The PDK used here is ASAP7 with modified .lib files: the timing, capacitance and power values were changed, while the .lef, .gds and wire RC files are unchanged. All results below are for the modified .lib, and differ from what the original PDK gives.

===== src/rtl/alu_exec_pkg.sv =====
// Shared opcode/cond constants, sequencer state encoding and decode helpers
// for the multicycle ALU execute sequencer.
package alu_exec_pkg;

   localparam logic [3:0] OP_ADD  = 4'b0000;
   localparam logic [3:0] OP_ADI  = 4'b0001;
   localparam logic [3:0] OP_NDU  = 4'b0010;

   localparam logic [1:0] COND_AL = 2'b00;
   localparam logic [1:0] COND_C  = 2'b10;
   localparam logic [1:0] COND_Z  = 2'b01;

   typedef enum logic [2:0] {
      ST_IDLE,
      ST_RD_A,
      ST_RD_B,
      ST_EXEC,
      ST_WB
   } state_t;

   // ADI ignores cond; the two register-register families reject cond=11.
   function automatic logic is_legal(input logic [15:0] ins);
      logic [3:0] op;
      op = ins[15:12];
      if (op == OP_ADI)
         is_legal = 1'b1;
      else if (op == OP_ADD || op == OP_NDU)
         is_legal = (ins[1:0] != 2'b11);
      else
         is_legal = 1'b0;
   endfunction

endpackage


===== src/rtl/alu_exec_ctrl.sv =====
// Multicycle execute sequencer: reads operands from the register file, drives
// the external ALU, commits the result and owns the C/Z flags.
module alu_exec_ctrl
   import alu_exec_pkg::*;
#(
   parameter int DATA_W = 16,
   parameter int REG_AW = 3
) (
   input  logic              clk,
   input  logic              reset,
   input  logic              start,
   input  logic [15:0]       instr,
   output logic              busy,
   output logic              done,
   output logic              illegal,
   output logic [REG_AW-1:0] rf_raddr,
   input  logic [DATA_W-1:0] rf_rdata,
   output logic              rf_we,
   output logic [REG_AW-1:0] rf_waddr,
   output logic [DATA_W-1:0] rf_wdata,
   output logic [DATA_W-1:0] alu_in1,
   output logic [DATA_W-1:0] alu_in2,
   output logic              alu_op,
   input  logic [DATA_W-1:0] alu_out,
   input  logic              alu_carry,
   output logic              c_flag,
   output logic              z_flag
);

   state_t              r_state;
   state_t              w_next;
   logic [15:0]         r_instr;
   logic                r_illegal;
   logic [DATA_W-1:0]   r_opa;
   logic [DATA_W-1:0]   r_alu_in1;
   logic [DATA_W-1:0]   r_alu_in2;
   logic                r_alu_op;
   logic [DATA_W-1:0]   r_result;
   logic                r_carry;
   logic                r_c;
   logic                r_z;

   logic [3:0]          w_op;
   logic [REG_AW-1:0]   w_ra;
   logic [REG_AW-1:0]   w_rb;
   logic [REG_AW-1:0]   w_rc;
   logic [1:0]          w_cond;
   logic                w_is_adi;
   logic                w_is_nand;
   logic                w_cond_ok;
   logic                w_we;
   logic [DATA_W-1:0]   w_imm_se;

   assign w_op      = r_instr[15:12];
   assign w_ra      = r_instr[11:9];
   assign w_rb      = r_instr[8:6];
   assign w_rc      = r_instr[5:3];
   assign w_cond    = r_instr[1:0];
   assign w_is_adi  = (w_op == OP_ADI);
   assign w_is_nand = (w_op == OP_NDU);
   assign w_imm_se  = {{(DATA_W-6){r_instr[5]}}, r_instr[5:0]};

   // Condition uses the flags as they stood before this instruction.
   always_comb begin
      w_cond_ok = 1'b0;
      if (w_is_adi)
         w_cond_ok = 1'b1;
      else begin
         case (w_cond)
            COND_AL: w_cond_ok = 1'b1;
            COND_C:  w_cond_ok = r_c;
            COND_Z:  w_cond_ok = r_z;
            default: w_cond_ok = 1'b0;
         endcase
      end
   end

   assign w_we = (r_state == ST_WB) && !r_illegal && w_cond_ok && !reset;

   always_comb begin
      w_next = r_state;
      case (r_state)
         ST_IDLE: if (start) w_next = is_legal(instr) ? ST_RD_A : ST_WB;
         ST_RD_A: w_next = w_is_adi ? ST_EXEC : ST_RD_B;
         ST_RD_B: w_next = ST_EXEC;
         ST_EXEC: w_next = ST_WB;
         ST_WB:   w_next = ST_IDLE;
         default: w_next = ST_IDLE;
      endcase
   end

   always_ff @(posedge clk) begin
      if (reset) begin
         r_state   <= ST_IDLE;
         r_instr   <= '0;
         r_illegal <= 1'b0;
         r_opa     <= '0;
         r_alu_in1 <= '0;
         r_alu_in2 <= '0;
         r_alu_op  <= 1'b0;
         r_result  <= '0;
         r_carry   <= 1'b0;
         r_c       <= 1'b0;
         r_z       <= 1'b0;
      end else begin
         r_state <= w_next;
         case (r_state)
            ST_IDLE: begin
               if (start) begin
                  r_instr   <= instr;
                  r_illegal <= !is_legal(instr);
               end
            end
            ST_RD_A: begin
               // ADI skips RD_B, so the ALU operands are loaded here.
               if (w_is_adi) begin
                  r_alu_in1 <= rf_rdata;
                  r_alu_in2 <= w_imm_se;
                  r_alu_op  <= 1'b0;
               end else begin
                  r_opa <= rf_rdata;
               end
            end
            ST_RD_B: begin
               r_alu_in1 <= r_opa;
               r_alu_in2 <= rf_rdata;
               r_alu_op  <= w_is_nand;
            end
            ST_EXEC: begin
               r_result <= alu_out;
               r_carry  <= alu_carry;
            end
            ST_WB: begin
               if (w_we) begin
                  if (!w_is_nand) r_c <= r_carry;
                  r_z <= (r_result == '0);
               end
            end
            default: ;
         endcase
      end
   end

   assign busy     = (r_state != ST_IDLE);
   assign done     = (r_state == ST_WB);
   assign illegal  = (r_state == ST_WB) && r_illegal;
   assign rf_raddr = (r_state == ST_RD_B) ? w_rb : w_ra;
   assign rf_we    = w_we;
   assign rf_waddr = w_is_adi ? w_rb : w_rc;
   assign rf_wdata = r_result;
   assign alu_in1  = r_alu_in1;
   assign alu_in2  = r_alu_in2;
   assign alu_op   = r_alu_op;
   assign c_flag   = r_c;
   assign z_flag   = r_z;

endmodule


===== config.mk =====
export PLATFORM = asap7
export DESIGN_NAME = alu_exec_ctrl
export DESIGN_NICKNAME = d
export VERILOG_FILES = /design/src/rtl/alu_exec_pkg.sv /design/src/rtl/alu_exec_ctrl.sv
export SDC_FILE = /design/constraint.sdc
export NUM_CORES = 1
export LEC_CHECK = 0
export BC_NLDM_LIB_FILES = /design/modified/asap7sc7p5t_AO_RVT_FF_nldm_211120.lib /design/modified/asap7sc7p5t_INVBUF_RVT_FF_nldm_220122.lib /design/modified/asap7sc7p5t_OA_RVT_FF_nldm_211120.lib /design/modified/asap7sc7p5t_SIMPLE_RVT_FF_nldm_211120.lib /design/modified/asap7sc7p5t_SEQ_RVT_FF_nldm_220123.lib
export BUFFER_PORTS_ARGS = -buffer_cell BUFx3_ASAP7_75t_R
export CAP_MARGIN = 40
export CORE_MARGIN = 2.5
export CORE_UTILIZATION = 25
export CORNER = BC
export DETAILED_ROUTE_END_ITERATION = 12
export SLEW_MARGIN = 40
export SYNTH_ARGS = -nofsm -noshare
export SYNTH_HDL_FRONTEND = slang
export SYNTH_SLANG_ARGS = --single-unit
export TNS_END_PERCENT = 30

===== constraint.sdc =====
# times in ps, capacitances in fF
create_clock -name clk -period 760 [get_ports clk]
set_clock_uncertainty 5 [all_clocks]
set_input_delay 38 -clock clk [delete_from_list [all_inputs] [get_ports clk]]
set_output_delay 38 -clock clk [all_outputs]
set_load 2 [all_outputs]

===== asap7_excerpts/config.mk =====
# From asap7/config.mk (excerpt)
# The design's config.mk overrides what is set with ?=.
export DONT_USE_CELLS          = *x1p*_ASAP7* *xp*_ASAP7*
export DONT_USE_CELLS          += SDF* ICG*
export PLACE_DENSITY ?= 0.60
export MIN_ROUTING_LAYER       ?= M2
export MIN_CLK_ROUTING_LAYER   ?= M4
export MAX_ROUTING_LAYER       ?= M7

===== asap7_excerpts/tech.lef =====
# From asap7/lef/asap7_tech_1x_201209.lef (excerpt)
LAYER M1
  TYPE ROUTING ;
  DIRECTION VERTICAL ;
  PITCH 0.036 ;
  WIDTH 0.018 ;
END M1
LAYER M2
  TYPE ROUTING ;
  DIRECTION HORIZONTAL ;
  WIDTH 0.018 ;
  PITCH 0.045 0.036 ;
END M2
LAYER M3
  TYPE ROUTING ;
  DIRECTION VERTICAL ;
  PITCH 0.036 ;
  WIDTH 0.018 ;
END M3
LAYER M4
  TYPE ROUTING ;
  DIRECTION HORIZONTAL ;
  PITCH 0.048 ;
  WIDTH 0.024 ;
END M4
LAYER M5
  TYPE ROUTING ;
  DIRECTION VERTICAL ;
  PITCH 0.048 ;
  WIDTH 0.024 ;
END M5
LAYER M6
  TYPE ROUTING ;
  DIRECTION HORIZONTAL ;
  PITCH 0.064 ;
  WIDTH 0.032 ;
END M6
LAYER M7
  TYPE ROUTING ;
  DIRECTION VERTICAL ;
  PITCH 0.064 ;
  WIDTH 0.032 ;
  TYPE ROUTING ;
  DIRECTION VERTICAL ;
END M7
# From asap7/lef/asap7sc7p5t_28_R_1x_220121a.lef (excerpt)
SITE asap7sc7p5t
  CLASS CORE ;
  SIZE 0.054 BY 0.270 ;
END asap7sc7p5t

===== asap7_excerpts/setRC.tcl =====
# From asap7/setRC.tcl (excerpt)
# Resistance in kohm and capacitance in fF, per um of wire. Final timing uses extracted values instead.
set_layer_rc -layer M2 -resistance 4.62311E-02 -capacitance 1.84542E-01
set_layer_rc -layer M3 -resistance 3.63251E-02 -capacitance 1.53955E-01
set_layer_rc -layer M4 -resistance 2.03083E-02 -capacitance 1.89434E-01
set_layer_rc -layer M5 -resistance 1.93005E-02 -capacitance 1.71593E-01
set_layer_rc -layer M6 -resistance 1.18619E-02 -capacitance 1.76146E-01
set_layer_rc -layer M7 -resistance 1.25311E-02 -capacitance 1.47030E-01
set_wire_rc -signal -resistance 3.23151E-02 -capacitance 1.73323E-01
set_wire_rc -clock -resistance 5.13971E-02 -capacitance 1.44549E-01

===== asap7_excerpts/modified/cells.lib =====
/* Modified .lib (not the original ASAP7 values) */
/* An excerpt, not the whole library; the values are the modified ones that the flow read. It holds,
   for a selection of cell families, the type with the most instances after synthesis (run 1). It
   also covers part of the worst setup path after layout (run 1). Delay tables are given for some
   arcs of that path, cut to the rows and columns near its slews and loads. Of an arc's conditions,
   only those that set its delay on the path are kept. Further tables are examples, with their first
   few index points only. All files have the units and conditions of the first. Other cells,
   attributes and tables are omitted. */
/* /design/modified/asap7sc7p5t_AO_RVT_FF_nldm_211120.lib (modified) */
library (asap7sc7p5t_AO_RVT_FF_nldm_211120) {
  delay_model : table_lookup;
  capacitive_load_unit (1,ff);
  leakage_power_unit : "1pW";
  time_unit : "1ps";
  voltage_unit : "1V";
  nom_voltage : 0.77;
  lu_table_template (delay_template_7x7_x1) {
    variable_1 : input_net_transition;
    variable_2 : total_output_net_capacitance;
  }
  cell (AO21x1_ASAP7_75t_R) {
    area : 0.08748;
    leakage_power () {
      value : 46.7486;
    }
    pin (Y) {
      direction : output;
      function : "(A1 * A2) + (B)";
    }
    pin (A1) {
      direction : input;
      capacitance : 0.79361;
    }
    pin (A2) {
      direction : input;
      capacitance : 0.811741;
    }
    pin (B) {
      direction : input;
      capacitance : 0.812113;
    }
  }
  cell (AOI21x1_ASAP7_75t_R) {
    area : 0.11664;
    pin (Y) {
      direction : output;
      function : "(!A1 * !B) + (!A2 * !B)";
      timing () {
        related_pin : "B";
        timing_sense : negative_unate;
        timing_type : combinational;
        when : "(A1 * !A2)";
        cell_fall (delay_template_7x7_x1) {
          index_1 ("10, 20");
          index_2 ("0.72, 1.44");
          values ( \
            "12.3284, 15.4319", \
            "15.5363, 19.5576" \
          );
        }
      }
    }
    pin (A1) {
      direction : input;
      capacitance : 1.58693;
    }
    pin (A2) {
      direction : input;
      capacitance : 1.39491;
    }
    pin (B) {
      direction : input;
      capacitance : 1.58927;
    }
  }
}
/* /design/modified/asap7sc7p5t_INVBUF_RVT_FF_nldm_220122.lib (modified) */
library (asap7sc7p5t_INVBUF_RVT_FF_nldm_211120) {
  lu_table_template (delay_template_7x7_x1) {
    variable_1 : input_net_transition;
    variable_2 : total_output_net_capacitance;
  }
  cell (BUFx2_ASAP7_75t_R) {
    area : 0.0729;
    leakage_power () {
      value : 46.0987;
    }
    pin (Y) {
      direction : output;
      function : "A";
    }
    pin (A) {
      direction : input;
      capacitance : 0.68668;
    }
  }
  cell (BUFx3_ASAP7_75t_R) {
    area : 0.08748;
    pin (Y) {
      direction : output;
      function : "A";
      timing () {
        related_pin : "A";
        timing_sense : positive_unate;
        timing_type : combinational;
        cell_fall (delay_template_7x7_x1) {
          index_1 ("40, 80, 160");
          index_2 ("1.44, 2.88");
          values ( \
            "31.7562, 34.3264", \
            "41.3183, 44.1018", \
            "54.4113, 57.4909" \
          );
        }
      }
    }
    pin (A) {
      direction : input;
      capacitance : 0.82528;
    }
  }
  cell (INVx1_ASAP7_75t_R) {
    area : 0.04374;
    leakage_power () {
      value : 19.8959;
    }
    pin (Y) {
      direction : output;
      function : "!A";
      timing () {
        related_pin : "A";
        timing_sense : negative_unate;
        timing_type : combinational;
        cell_rise (delay_template_7x7_x1) {
          index_1 ("20, 40, 80, 160");
          index_2 ("2.88, 5.76");
          values ( \
            "22.8255, 33.6226", \
            "30.4458, 43.4642", \
            "40.9826, 58.5087", \
            "55.4634, 79.3774" \
          );
        }
      }
    }
    pin (A) {
      direction : input;
      capacitance : 0.861482;
    }
  }
}
/* /design/modified/asap7sc7p5t_OA_RVT_FF_nldm_211120.lib (modified) */
library (asap7sc7p5t_OA_RVT_FF_nldm_211120) {
  lu_table_template (delay_template_7x7_x1) {
    variable_1 : input_net_transition;
    variable_2 : total_output_net_capacitance;
  }
  power_lut_template (power_template_7x7_x1) {
    variable_1 : input_transition_time;
    variable_2 : total_output_net_capacitance;
  }
  cell (OA211x2_ASAP7_75t_R) {
    area : 0.11664;
    leakage_power () {
      value : 93.3895;
    }
    pin (Y) {
      direction : output;
      function : "(A1 * B * C) + (A2 * B * C)";
      timing () {
        related_pin : "A1";
        timing_sense : positive_unate;
        timing_type : combinational;
        cell_rise (delay_template_7x7_x1) {
          index_1 ("5, 10, 20");
          index_2 ("1.44, 2.88");
          values ( \
            "32.3295, 37.1466", \
            "34.7004, 39.3577", \
            "39.2652, 44.0356" \
          );
        }
      }
      internal_power () {
        related_pin : "C";
        when : "(!A1 * A2 * B)";
        rise_power (power_template_7x7_x1) {
          index_1 ("5, 10");
          index_2 ("1.44, 2.88");
          values ( \
            "0.237034, 0.24323", \
            "0.234835, 0.240822" \
          );
        }
      }
    }
    pin (A1) {
      direction : input;
      capacitance : 0.611518;
    }
    pin (A2) {
      direction : input;
      capacitance : 0.644573;
    }
    pin (B) {
      direction : input;
      capacitance : 0.493829;
    }
    pin (C) {
      direction : input;
      capacitance : 0.505405;
    }
  }
}
/* /design/modified/asap7sc7p5t_SIMPLE_RVT_FF_nldm_211120.lib (modified) */
library (asap7sc7p5t_SIMPLE_RVT_FF_nldm_250407) {
  lu_table_template (delay_template_7x7) {
    variable_1 : input_net_transition;
    variable_2 : total_output_net_capacitance;
  }
  power_lut_template (power_template_7x7) {
    variable_1 : input_transition_time;
    variable_2 : total_output_net_capacitance;
  }
  cell (AND2x2_ASAP7_75t_R) {
    area : 0.08748;
    cell_leakage_power : 79.5089;
    leakage_power () {
      value : 79.5089;
    }
    pin (Y) {
      direction : output;
      function : "(A * B)";
      timing () {
        related_pin : "B";
        timing_sense : positive_unate;
        timing_type : combinational;
        cell_rise (delay_template_7x7) {
          index_1 ("80, 160");
          index_2 ("1.44, 2.88");
          values ( \
            "39.9126, 43.7813", \
            "48.0789, 52.2731" \
          );
        }
      }
    }
    pin (A) {
      direction : input;
      capacitance : 0.661667;
    }
    pin (B) {
      direction : input;
      capacitance : 0.675103;
    }
  }
  cell (AND3x4_ASAP7_75t_R) {
    area : 0.20412;
    pin (Y) {
      direction : output;
      function : "(A * B * C)";
      timing () {
        related_pin : "A";
        timing_sense : positive_unate;
        timing_type : combinational;
        cell_rise (delay_template_7x7) {
          index_1 ("40, 80, 160");
          index_2 ("23.04, 46.08");
          values ( \
            "65.0023, 88.5799", \
            "72.8607, 96.7135", \
            "82.878, 106.584" \
          );
        }
      }
    }
    pin (A) {
      direction : input;
      capacitance : 1.26975;
    }
    pin (B) {
      direction : input;
      capacitance : 1.21763;
    }
    pin (C) {
      direction : input;
      capacitance : 1.25914;
    }
  }
  cell (NAND2x1_ASAP7_75t_R) {
    area : 0.08748;
    cell_leakage_power : 51.116;
    leakage_power () {
      value : 51.116;
    }
    pin (Y) {
      direction : output;
      function : "(!A) + (!B)";
      timing () {
        related_pin : "A";
        timing_sense : negative_unate;
        timing_type : combinational;
        cell_rise (delay_template_7x7) {
          index_1 ("5, 10, 20");
          index_2 ("0.72, 1.44, 2.88");
          values ( \
            "8.06514, 10.1475, 14.1953", \
            "9.76974, 11.8645, 15.9399", \
            "12.7861, 15.2785, 19.5146" \
          );
        }
      }
      internal_power () {
        related_pin : "B";
        rise_power (power_template_7x7) {
          index_1 ("5, 10");
          index_2 ("0.72, 1.44, 2.88");
          values ( \
            "0.274532, 0.300152, 0.323594", \
            "0.250389, 0.272617, 0.298472" \
          );
        }
      }
    }
    pin (A) {
      direction : input;
      capacitance : 1.39188;
    }
    pin (B) {
      direction : input;
      capacitance : 1.39391;
    }
  }
  cell (NOR2x1_ASAP7_75t_R) {
    area : 0.08748;
    cell_leakage_power : 33.4872;
    leakage_power () {
      value : 33.4872;
    }
    pin (Y) {
      direction : output;
      function : "(!A * !B)";
      timing () {
        related_pin : "A";
        timing_sense : negative_unate;
        timing_type : combinational;
        cell_rise (delay_template_7x7) {
          index_1 ("5, 10, 20");
          index_2 ("0.72, 1.44, 2.88");
          values ( \
            "7.34494, 9.38989, 13.3896", \
            "8.66425, 10.7745, 14.7941", \
            "10.3639, 12.8799, 17.3464" \
          );
        }
      }
    }
    pin (A) {
      direction : input;
      capacitance : 1.20928;
    }
    pin (B) {
      direction : input;
      capacitance : 1.22565;
    }
  }
  cell (OR3x1_ASAP7_75t_R) {
    area : 0.08748;
    cell_leakage_power : 62.6138;
    leakage_power () {
      value : 62.6138;
    }
    pin (Y) {
      direction : output;
      function : "(A) + (B) + (C)";
      timing () {
        related_pin : "A";
        timing_sense : positive_unate;
        timing_type : combinational;
        cell_rise (delay_template_7x7) {
          index_1 ("5, 10, 20");
          index_2 ("0.72, 1.44");
          values ( \
            "12.8813, 15.5653", \
            "14.6959, 17.3833", \
            "17.1745, 19.9006" \
          );
        }
      }
    }
    pin (A) {
      direction : input;
      capacitance : 0.719065;
    }
    pin (B) {
      direction : input;
      capacitance : 0.674506;
    }
    pin (C) {
      direction : input;
      capacitance : 0.710895;
    }
  }
}
/* /design/modified/asap7sc7p5t_SEQ_RVT_FF_nldm_220123.lib (modified) */
library (asap7sc7p5t_SEQ_RVT_FF_nldm_220123) {
  lu_table_template (delay_template_7x7) {
    variable_1 : input_net_transition;
    variable_2 : total_output_net_capacitance;
  }
  power_lut_template (passive_power_template_7x1) {
    variable_1 : input_transition_time;
  }
  cell (DFFHQNx1_ASAP7_75t_R) {
    area : 0.2916;
    leakage_power () {
      value : 78.363;
    }
    pin (QN) {
      direction : output;
      function : "IQN";
      timing () {
        related_pin : "CLK";
        timing_sense : non_unate;
        timing_type : rising_edge;
        cell_fall (delay_template_7x7) {
          index_1 ("20, 40, 80");
          index_2 ("5.76, 11.52, 23.04");
          values ( \
            "88.5602, 112.525, 156.661", \
            "94.9101, 118.858, 163.016", \
            "103.299, 127.221, 171.411" \
          );
        }
      }
    }
    pin (CLK) {
      direction : input;
      capacitance : 0.574211;
      internal_power () {
        when : "(!D * !QN)";
        fall_power (passive_power_template_7x1) {
          index_1 ("5, 10");
          values ( \
            "0.912422, 0.905057" \
          );
        }
      }
    }
    pin (D) {
      direction : input;
      capacitance : 0.683485;
    }
    ff (IQN,IQNN) {
      clocked_on : "CLK";
      next_state : "!D";
    }
  }
}

(results with the modified .lib)
---- Use of the excerpt's cells after synthesis (run 1) ----
cells by type
  library cell      count  area (sq um)
  DFFHQNx1          88     25.661
  OA211x2           85     9.914
  NAND2x1           75     6.561
  INVx1             61     2.668
  NOR2x1            34     2.974
  BUFx2             23     1.677
  AND2x2            9      0.787
  AO21x1            7      0.612
  AOI21x1           6      0.700
  BUFx3             6      0.525
  OR3x1             4      0.350
  other types (13)  61     6.751
  all cells         459    59.180

---- Worst setup path after layout (run 1), arc by arc ----
With extracted wires. A load is pins plus wire; the timer also models wire resistance, so a delay can differ from the table's value at that load.
start of the path
  path kind ............................... register to output
  launch clock arrival .................... 77.1 ps
arc by arc
  library cell  timing arc  transitions  wire delay to the input (ps)  slew at the input (ps)  fanout  load (fF)  arc delay (ps)
  DFFHQNx1      CLK->QN     rise->fall   0.0                           32.2                    7       6.35       94.6
  INVx1         A->Y        fall->rise   0.3                           68.5                    3       2.88       37.9
  AND3x4        A->Y        rise->rise   0.2                           46.9                    36      42.38      73.2
  AND2x2        B->Y        rise->rise   19.4                          130.7                   1       1.68       45.7
  AOI21x1       B->Y        rise->fall   0.1                           17.9                    1       1.04       16.5
  BUFx3         A->Y        fall->fall   0.1                           43.1                    1       2.76       34.7
end of the path
  arrival ................................. 400.3 ps
  data required time ...................... 717.0 ps
  path slack .............................. 316.7 ps

(results with the modified .lib)
==> qor.json, run 1 <==
{
  "run_status": {
    "status": "completed"
  },
  "drt": {
    "drt.antenna.violating_nets": 0,
    "dr_total_vias": 4584,
    "routed_via_density": 6.11,
    "detail_route.first_pass.iterations": 4,
    "drt-initial-drc-count": 105,
    "post-route-drc-count": 0,
    "wl_um": 1550,
    "avgRoutedWirePerCell_um": 2.06
  },
  "place": {
    "place_ws_ps": 339,
    "routabilityCongestion": 0.502,
    "dpl.hpwl_um": 1140,
    "post-place-cells": 656,
    "placement.io_buffers": 112
  },
  "power": {
    "power.leakage_nw": 33.5,
    "powerDensity_nw_per_um2": 5470,
    "design_power_total_w": 0.000424,
    "power.ir.vdd_worst_v": 0.00115
  },
  "cells_and_area": {
    "antennaDiodeCount": 0,
    "post_route_cells_drive_above_1_share_pct": 54.4,
    "post_route_insts_no_fill": 750,
    "finish.net_count": 685,
    "syn_to_final_growth_pct": 31.0
  },
  "clocking": {
    "cts-buffers-inserted": 9,
    "h-tree-depth": 3,
    "post_cts_resized": 0,
    "clock_sink_count": 88,
    "post_cts.repair.setup_buffers": 0,
    "clockBufferDepth": 2,
    "hold_buffers": 65,
    "worstSkewPairLatency_ps": 78,
    "clock_tree_from_tritoncts": "built",
    "clock-root-buffer": "BUFx4_ASAP7_75t_R",
    "clk_transition_reported_paths_ps": 34
  },
  "timing": {
    "setup_slack_ps": 317,
    "slew_viol_final": 0,
    "worst_slew_pin_slew_ps": 160,
    "final_period_minus_worst_setup_slack_ps": 443,
    "setup_violations": 0,
    "achievable-frequency_mhz": 2260,
    "finalHoldViolCount": 0,
    "timing.slew.headroom_pct": 49.9,
    "grt_setup_unrepaired": "false",
    "finalSetupTns_ps": 0,
    "period_share_pct": 58.3
  },
  "yosys": {
    "share_of_synthesized_registers_carrying_an_async_set_or_reset_pct": 0,
    "synth.ff_latch_count": 88,
    "postSynthCellCount": 459,
    "post_synth_num_cell_types": 24,
    "ys_warn_count": 1,
    "post-synth-top-count-cell": "DFFHQNx1_ASAP7_75t_R",
    "synth_top_cells_by_count": "DFFHQNx1_ASAP7_75t_R (88), OA211x2_ASAP7_75t_R (85), NAND2x1_ASAP7_75t_R (75)",
    "post_synth.cell_area_avg_um2": 0.129,
    "yosys.area.top_type_share_pct": 43.4,
    "netlist.top_cell.by_area": "DFFHQNx1_ASAP7_75t_R",
    "ys_seq_area_share_pct": 43.4,
    "syn-num-nets": 511,
    "post_synth_instance_area_um2": 59.2,
    "synth_top_cells_by_area": "DFFHQNx1_ASAP7_75t_R (43%), OA211x2_ASAP7_75t_R (17%), NAND2x1_ASAP7_75t_R (11%)",
    "postSynth.topFlopCell": "DFFHQNx1_ASAP7_75t_R"
  },
  "worst_setup_path": {
    "critical_path_cell_list": "INVx1 -> AND3x4 -> AND2x2 -> AOI21x1 -> BUFx3",
    "timing.critical_path.slowest_cell_delay_ps": 95,
    "critical-path-slowest-cell": "DFFHQNx1_ASAP7_75t_R",
    "cp-end-kind": "primary output",
    "critical_path.n_buffers_inverters": 2,
    "crit_path_start_kind": "register",
    "critPathRequiredTime_ps": 717,
    "arrival_ps": 400,
    "path_max_fanout": 36,
    "timing.setup.critical_path_class": "register to primary output",
    "crit_family": "simple AND/OR/NAND/NOR gates"
  },
  "floorplan": {
    "die_span_y_um": 20.4,
    "floorplan.initialDensity_pct": 25.5,
    "die_area_um2": 416,
    "boundaryPins": 113,
    "rows": 56,
    "die_x_um": 20.4,
    "core_um2": 232
  },
  "global_route": {
    "grt_start_max_net_pins": 37,
    "grt_pass1_wl_um": 2340,
    "grt_util_all_layers_pct": 4.40,
    "grt_pass1_vias": 4374,
    "grt_overflow_total": 0
  },
  "flow_run": {
    "maxCapViolations": 0
  },
  "worst_hold_path": {
    "holdCritPathClass": "input port to register"
  }
}
## area by class of cell
cell class                 count  area (um^2)
fill                        1117          154
multi-input combinational    274         27.9
sequential                    88         25.7
timing repair buffer         198         16.5
tap                          112         3.27
inverter                      62         2.74
clock buffer                   9        0.919
clock inverter                 7        0.539
## sequential cells by signal (all words and copies together) (netlist names)
| name | flops |
|---|---|
| alu_in2 | 16 |
| r_illegal | 1 |
| alu_in1 | 16 |
| c_flag | 1 |
| alu_op | 1 |
| r_instr | 16 |
| r_carry | 1 |
| rf_wdata | 16 |
| r_opa | 16 |
| r_state | 3 |
| z_flag | 1 |
## worst min-delay path: cells and delay by family
family | cells | cell delay [ps]
AOI/OAI and AO/OA | 1 | 36
buffers and inverters | 2 | 35
## metal layers
| metal | track usage [%] | wire length (um) | vias to the layer above |
|---|---|---|---|
| M7 | 0 | 0 | - |
| M6 | 0 | 0 | 0 |
| M5 | 1.54 | 99 | 2 |
| M4 | 2.52 | 150 | 74 |
| M3 | 8.65 | 711 | 207 |
| M2 | 8.83 | 584 | 2419 |
| M1 | - | - | 1882 |
## cells in the final DEF, fill, tap and decap left out, types with 6 or more instances in the layout
cell type	instances
OA211x2_ASAP7_75t_R	85
AO21x1_ASAP7_75t_R	7
DFFHQNx1_ASAP7_75t_R	88
BUFx4_ASAP7_75t_R	9
AOI21x1_ASAP7_75t_R	6
OA21x2_ASAP7_75t_R	32
AND2x2_ASAP7_75t_R	9
BUFx2_ASAP7_75t_R	78
INVx1_ASAP7_75t_R	60
NAND2x1_ASAP7_75t_R	74
NOR2x1_ASAP7_75t_R	34
BUFx3_ASAP7_75t_R	116
## where the power goes
| part | leakage (nW) | internal (W) | switching [W] |
|---|---|---|---|
| Clock | 0.592 | 0.0000347 | 0.0000731 |
| Combinational | 25.4 | 0.0000398 | 0.0000361 |
| Sequential | 7.51 | 0.000232 | 0.00000901 |
## worst paths after layout
| check | startpoint | end | slack, ps | depth (start not counted) |
|---|---|---|---|---|
| hold / removal | instr[14] | r_instr[14]$_SDFFE_PP0P_ | 4 | 3 |
| setup / recovery | r_state[1]$_SDFFE_PP0P_ | rf_raddr[1] | 317 | 5 |
| setup reg to reg | r_state[1]$_SDFFE_PP0P_ | alu_in2[5]$_SDFFE_PP0P_ | 339 | 6 |
| hold reg to reg | c_flag$_SDFFE_PP0P_ | c_flag$_SDFFE_PP0P_ | 77 | 2 |
## stage by stage
step | area, um^2 | utilization [%] | hold slack (ps)
after floorplan | 59.2 | - | 24.6
after global placement | 69.6 | 30.0 | 53.7
after detailed placement | 70.4 | 30.4 | 53.6
after CTS | 76.6 | 33.0 | 0.0263
after global routing | 77.5 | 33.4 | -0.923
final | 77.5 | 33.4 | 4.43
## logic make-up (layout without fill, tap and decap cells)
logic type | count (synthesis) | count (layout) | share of synthesized area [%]
flip-flops | 88 | 88 | 43.4
AO/OA/AOI/OAI | 134 | 134 | 25.5
AND/OR/NAND/NOR | 140 | 140 | 21.4
buffers and inverters | 97 | 276 | 9.76
Note: power is estimated with default switching activity, not from simulation.
==> inputs of run 2 (changes only) <==
==> constraint.sdc (replaced) <==
# times in ps, capacitances in fF
create_clock -name clk -period 440 [get_ports clk]
set_clock_uncertainty 5 [all_clocks]
set_input_delay 22 -clock clk [delete_from_list [all_inputs] [get_ports clk]]
set_output_delay 22 -clock clk [all_outputs]
set_load 2 [all_outputs]
(results with the modified .lib)
==> qor.json, run 2 (synthesis results as in run 1) <==
{
  "floorplan": {
    "die_x_um": 20.4,
    "die_area_um2": 416,
    "core_um2": 232,
    "rows": 56,
    "boundaryPins": 113,
    "floorplan.initialDensity_pct": 25.5,
    "die_span_y_um": 20.4
  },
  "clocking": {
    "hold_buffers": 103,
    "clk_transition_reported_paths_ps": 33,
    "clock-root-buffer": "BUFx4_ASAP7_75t_R",
    "cts-buffers-inserted": 9,
    "clockBufferDepth": 2,
    "clock_tree_from_tritoncts": "built",
    "clock_sink_count": 88,
    "post_cts_resized": 0,
    "worstSkewPairLatency_ps": 78,
    "post_cts.repair.setup_buffers": 0,
    "h-tree-depth": 3
  },
  "place": {
    "routabilityCongestion": 0.505,
    "dpl.hpwl_um": 1150,
    "placement.io_buffers": 112
  },
  "run_status": {
    "status": "completed"
  },
  "worst_setup_path": {
    "critical_path_cell_list": "INVx1 -> AND3x2 -> AND2x2 -> AOI21x1 -> BUFx3",
    "critical-path-slowest-cell": "DFFHQNx1_ASAP7_75t_R",
    "timing.reg2reg.setup_slack_ps": 64,
    "crit_path_start_kind": "register",
    "regToRegStartpoint": "r_state[1]$_SDFFE_PP0P_",
    "critical_path.reg2reg.endpoint": "alu_in1[3]$_SDFFE_PP0P_",
    "arrival_ps": 355,
    "timing.critical_path.slowest_cell_delay_ps": 94,
    "cp-end-kind": "primary output",
    "timing.setup.critical_path_class": "register to primary output",
    "reg2reg_depth": 6,
    "path_max_fanout": 8,
    "critical_path_start": "r_state[1]$_SDFFE_PP0P_",
    "critPathRequiredTime_ps": 413
  },
  "drt": {
    "drt-initial-drc-count": 119,
    "avgRoutedWirePerCell_um": 2.02,
    "detail_route.first_pass.iterations": 4,
    "wl_um": 1570,
    "routed_via_density": 6.10,
    "post-route-drc-count": 0,
    "dr_total_vias": 4744,
    "drt.antenna.violating_nets": 0
  },
  "flow_run": {
    "maxCapViolations": 0
  },
  "global_route": {
    "grt_start_max_net_pins": 46,
    "grt_pass1_wl_um": 2390,
    "globalRoute.busiestLayer": "M2",
    "grt_pass1_vias": 4534,
    "m3_track_demand_over_resource_in_global_routing_pct": 8.99,
    "grt_overflow_total": 0,
    "grt_util_all_layers_pct": 4.53,
    "use_m2_pct": 9.12,
    "gr-usage-m4_pct": 2.46
  },
  "timing": {
    "final.hold.worst_slack_ps": 5.20,
    "grt_setup_unrepaired": "false",
    "finalSetupTns_ps": 0,
    "slew_viol_final": 0,
    "setup_violations": 0,
    "final_period_minus_worst_setup_slack_ps": 382,
    "period_share_pct": 86.9,
    "timing.slew.headroom_pct": 50.6,
    "finalHoldViolCount": 0,
    "achievable-frequency_mhz": 2620,
    "worst_slew_pin_slew_ps": 158
  },
  "power": {
    "powerDensity_nw_per_um2": 9620,
    "combinationalPowerShare_pct": 17.5,
    "power.leakage_nw": 34.3,
    "clock_power_share_pct": 28.4,
    "cellInternalPower_w": 0.000570,
    "power.switching_w": 0.000198,
    "power.ir.vdd_worst_v": 0.00289,
    "switching_fraction_of_total_power_pct": 25.7,
    "seq_power_share_pct": 54.1
  },
  "worst_hold_path": {
    "min_path_cells": 4,
    "min-delay-start": "instr[10]",
    "holdCritPathClass": "input port to register",
    "worstHoldEndpoint": "r_instr[10]$_SDFFE_PP0P_"
  },
  "cells_and_area": {
    "mostFrequentLayoutCells": "BUFx3_ASAP7_75t_R (121), BUFx2_ASAP7_75t_R (103), DFFHQNx1_ASAP7_75t_R (88)",
    "antennaDiodeCount": 0,
    "syn_to_final_growth_pct": 34.8,
    "commonest_non_fill_non_tap_cell_in_the_layout": "BUFx3_ASAP7_75t_R",
    "finish.net_count": 713,
    "post_route_cells_drive_above_1_share_pct": 56.0
  }
}
[run 2: layout make-up]
class                           instances  area [um^2]
Clock buffer                           13         1.76
Clock inverter                          3        0.219
Fill cell                            1111          152
Inverter                               62         2.74
Multi-Input combinational cell        274         27.8
Sequential cell                        88         25.7
Tap cell                              112         3.27
Timing Repair Buffer                  226         18.4
[run 2: worst max-delay path by stage]
stage | to | slack (ps) | depth (start not counted)
finish | rf_raddr[0] | 58 | 5
global route | rf_raddr[1] | 42 | 5
floorplan | alu_in2[6]$_SDFFE_PP0P_ | 110 | 7
CTS | rf_raddr[0] | 53 | 5
detailed placement | alu_in2[5]$_SDFFE_PP0P_ | 61 | 6
global placement | alu_in2[2]$_SDFFE_PP0P_ | 65 | 6
[run 2: power groups by stage]
stage | Sequential (W) | Combinational [W] | Clock [W]
detailed placement | 0.000430 | 0.000115 | 0
global route | 0.000417 | 0.000141 | 0.000231
CTS | 0.000416 | 0.000136 | 0.000222
finish | 0.000416 | 0.000135 | 0.000218
floorplan | 0.000429 | 0.0000819 | 0
global placement | 0.000430 | 0.000114 | 0
[run 2: routing by layer]
metal | part of all wire, % | routed length (um) | vias up
M7 | 0 | 0 | -
M6 | 0 | 0 | 0
M5 | 5.7 | 90 | 0
M4 | 9.9 | 155 | 71
M3 | 47 | 731 | 240
M2 | 38 | 592 | 2495
M1 | - | - | 1938
[run 2: through the flow]
step / total power [W] / utilization, % / cell area [um^2] / instances / setup slack [ps]
after floorplan: 0.000511 / - / 59.2 / 459 / 110
after global placement: 0.000544 / 30.3 / 70.3 / 659 / 65.4
after detailed placement: 0.000545 / 30.3 / 70.3 / 659 / 60.7
after CTS: 0.000773 / 34.4 / 79.8 / 778 / 52.8
after global routing: 0.000789 / 34.4 / 79.8 / 778 / 42.3
final: 0.000768 / 34.4 / 79.8 / 778 / 57.8
[run 2: worst max-delay path, delay by kind of cell, from the launching register on]
| family | cells | cell delay (ps) |
|---|---|---|
| AND/OR/NAND/NOR | 2 | 100 |
| flip-flops | 1 | 94 |
| buffers and inverters | 2 | 68 |
| AO/OA/AOI/OAI | 1 | 15 |
==> inputs of run 3 (changes only) <==
==> constraint.sdc (replaced) <==
# times in ps, capacitances in fF
create_clock -name clk -period 310 [get_ports clk]
set_clock_uncertainty 5 [all_clocks]
set_input_delay 15.5 -clock clk [delete_from_list [all_inputs] [get_ports clk]]
set_output_delay 15.5 -clock clk [all_outputs]
set_load 2 [all_outputs]
(results with the modified .lib)
==> qor.json, run 3 (synthesis results as in run 1) <==
{
  "run_status": {
    "status": "finished, violations left",
    "failed_checks": "setup timing"
  },
  "global_route": {
    "grt_overflow_total": 0,
    "grt_util_all_layers_pct": 4.71,
    "grt_pass1_vias": 4837,
    "grt_start_max_net_pins": 51,
    "grt_pass1_wl_um": 2510
  },
  "flow_run": {
    "maxCapViolations": 0
  },
  "floorplan": {
    "die_span_y_um": 20.4,
    "floorplan.initialDensity_pct": 25.5,
    "rows": 56,
    "core_um2": 232,
    "die_x_um": 20.4,
    "boundaryPins": 113,
    "die_area_um2": 416
  },
  "timing": {
    "period_share_pct": 111,
    "timing.slew.headroom_pct": 70.7,
    "setup_slack_ps": -34.1,
    "final.hold.worst_slack_ps": 4.09,
    "achievable-frequency_mhz": 2910,
    "worst_slew_pin_slew_ps": 93.8,
    "grt_setup_unrepaired": "true",
    "slew_viol_final": 0,
    "finalHoldViolCount": 0,
    "final_period_minus_worst_setup_slack_ps": 344,
    "setup_violations": 49
  },
  "place": {
    "routabilityCongestion": 0.502,
    "dpl.hpwl_um": 1190,
    "placement.io_buffers": 112,
    "place_ws_ps": -10.2
  },
  "worst_setup_path": {
    "arrival_ps": 402,
    "critical_path.n_buffers_inverters": 3,
    "path_max_fanout": 25,
    "timing.critical_path.slowest_cell_delay_ps": 82,
    "crit_path_start_kind": "register",
    "critical_path_cell_list": "BUFx3 -> INVx2 -> AND5x1 -> OA21x2 -> BUFx6f -> OA211x2 -> OA21x2",
    "crit_family": "compound AO/OA/AOI/OAI gates",
    "critPathRequiredTime_ps": 368,
    "critical-path-slowest-cell": "DFFHQNx2_ASAP7_75t_R",
    "path_common_cell": "OA21x2_ASAP7_75t_R",
    "cp-end-kind": "register",
    "timing.setup.critical_path_class": "register to register"
  },
  "drt": {
    "detail_route.first_pass.iterations": 4,
    "avgRoutedWirePerCell_um": 1.93,
    "routed_via_density": 5.93,
    "drt.antenna.violating_nets": 0,
    "post-route-drc-count": 0,
    "wl_um": 1630,
    "dr_total_vias": 4993,
    "drt-initial-drc-count": 95
  },
  "power": {
    "powerDensity_nw_per_um2": 12500,
    "power.leakage_nw": 38.6,
    "power.ir.vdd_worst_v": 0.00331
  },
  "cells_and_area": {
    "fill_cells": 1092,
    "post_route_cells_drive_above_1_share_pct": 61.4,
    "mostFrequentLayoutCells": "BUFx3_ASAP7_75t_R (139), BUFx2_ASAP7_75t_R (135), OA211x2_ASAP7_75t_R (85), DFFHQNx1_ASAP7_75t_R (85), NAND2x1_ASAP7_75t_R (74)",
    "commonest_non_fill_non_tap_cell_in_the_layout": "BUFx3_ASAP7_75t_R",
    "finish.net_count": 777,
    "antennaDiodeCount": 0,
    "syn_to_final_growth_pct": 45.6
  },
  "clocking": {
    "clock-root-buffer": "BUFx4_ASAP7_75t_R",
    "clockBufferDepth": 2,
    "h-tree-depth": 3,
    "cts-buffers-inserted": 9,
    "worstSkewPairLatency_ps": 79,
    "clock_sink_count": 88,
    "clk_transition_reported_paths_ps": 34,
    "clock_tree_from_tritoncts": "built"
  },
  "worst_hold_path": {
    "holdCritPathClass": "input port to register"
  }
}
run 3: changes by cell type in the layout (fill, tap and decap cells not counted), moves of 4 or more:
cell                delta
BUFx3_ASAP7_75t_R     +18
BUFx6f_ASAP7_75t_R    +13
BUFx2_ASAP7_75t_R     +32
INVx1_ASAP7_75t_R      -4
INVx2_ASAP7_75t_R      +5
AND2x2_ASAP7_75t_R     -5
AND2x4_ASAP7_75t_R     +5
run 3: repair_timing:
action,in CTS,in global routing
pin swaps,37,4
endpoints found under the hold margin,84,0
resized for setup,29,0
endpoints found under the setup margin,41,59
hold buffers,135,0
setup buffers,8,0
run 3: worst paths after layout:
kind / start / endpoint / slack, ps / depth (start not counted)
hold / removal: rf_rdata[4] / r_opa[4]$_SDFFE_PP0P_ / 4 / 4
setup reg to reg: r_state[0]$_SDFFE_PP0P_ / alu_in2[7]$_SDFFE_PP0P_ / -34 / 7
setup / recovery: r_state[0]$_SDFFE_PP0P_ / alu_in2[7]$_SDFFE_PP0P_ / -34 / 7
hold reg to reg: c_flag$_SDFFE_PP0P_ / c_flag$_SDFFE_PP0P_ / 76 / 2
run 3: report_power, final:
part	switching [W]	internal, W	total (W)
Combinational	0.000101	0.000122	0.000222
Clock	0.000178	0.0000844	0.000262
Sequential	0.0000219	0.000568	0.000590
run 3: per-stage QoR:
stage | cell area [um^2] | total power, W | setup TNS [ps] | cells | util (%)
floorplan | 59.2 | 0.000725 | -355 | 459 | -
global placement | 72.9 | 0.000785 | -176 | 684 | 31.4
detailed placement | 72.9 | 0.000786 | -246 | 684 | 31.4
CTS | 86.2 | 0.00108 | -984 | 842 | 37.2
global route | 86.2 | 0.00110 | -1488 | 842 | 37.2
finish | 86.2 | 0.00107 | -1041 | 842 | 37.2
run 3: tightest hold or removal path: cells and delay by family:
kind / cells / cell delay (ps)
AO/OA/AOI/OAI: 1 / 36
buffers and inverters: 3 / 57
run 3: final cells by class:
cell class | instances | area, um^2 | area share (%)
Multi-Input combinational cell | 274 | 28.5 | 33.1
Sequential cell | 88 | 25.7 | 29.8
Clock inverter | 7 | 0.539 | 0.626
Clock buffer | 9 | 0.919 | 1.07
Inverter | 62 | 2.80 | 3.25
Tap cell | 112 | 3.27 | 3.79
Timing Repair Buffer | 290 | 24.5 | 28.4
run 3: layer usage:
layer  wire length, um  global-route usage, %  vias up
M7                   0                      0        -
M6                   0                      0        0
M5                  93                   1.59        0
M4                 169                   2.71       74
M3                 789                   9.80      244
M2                 573                   8.88     2610
M1                   -                      -     2065
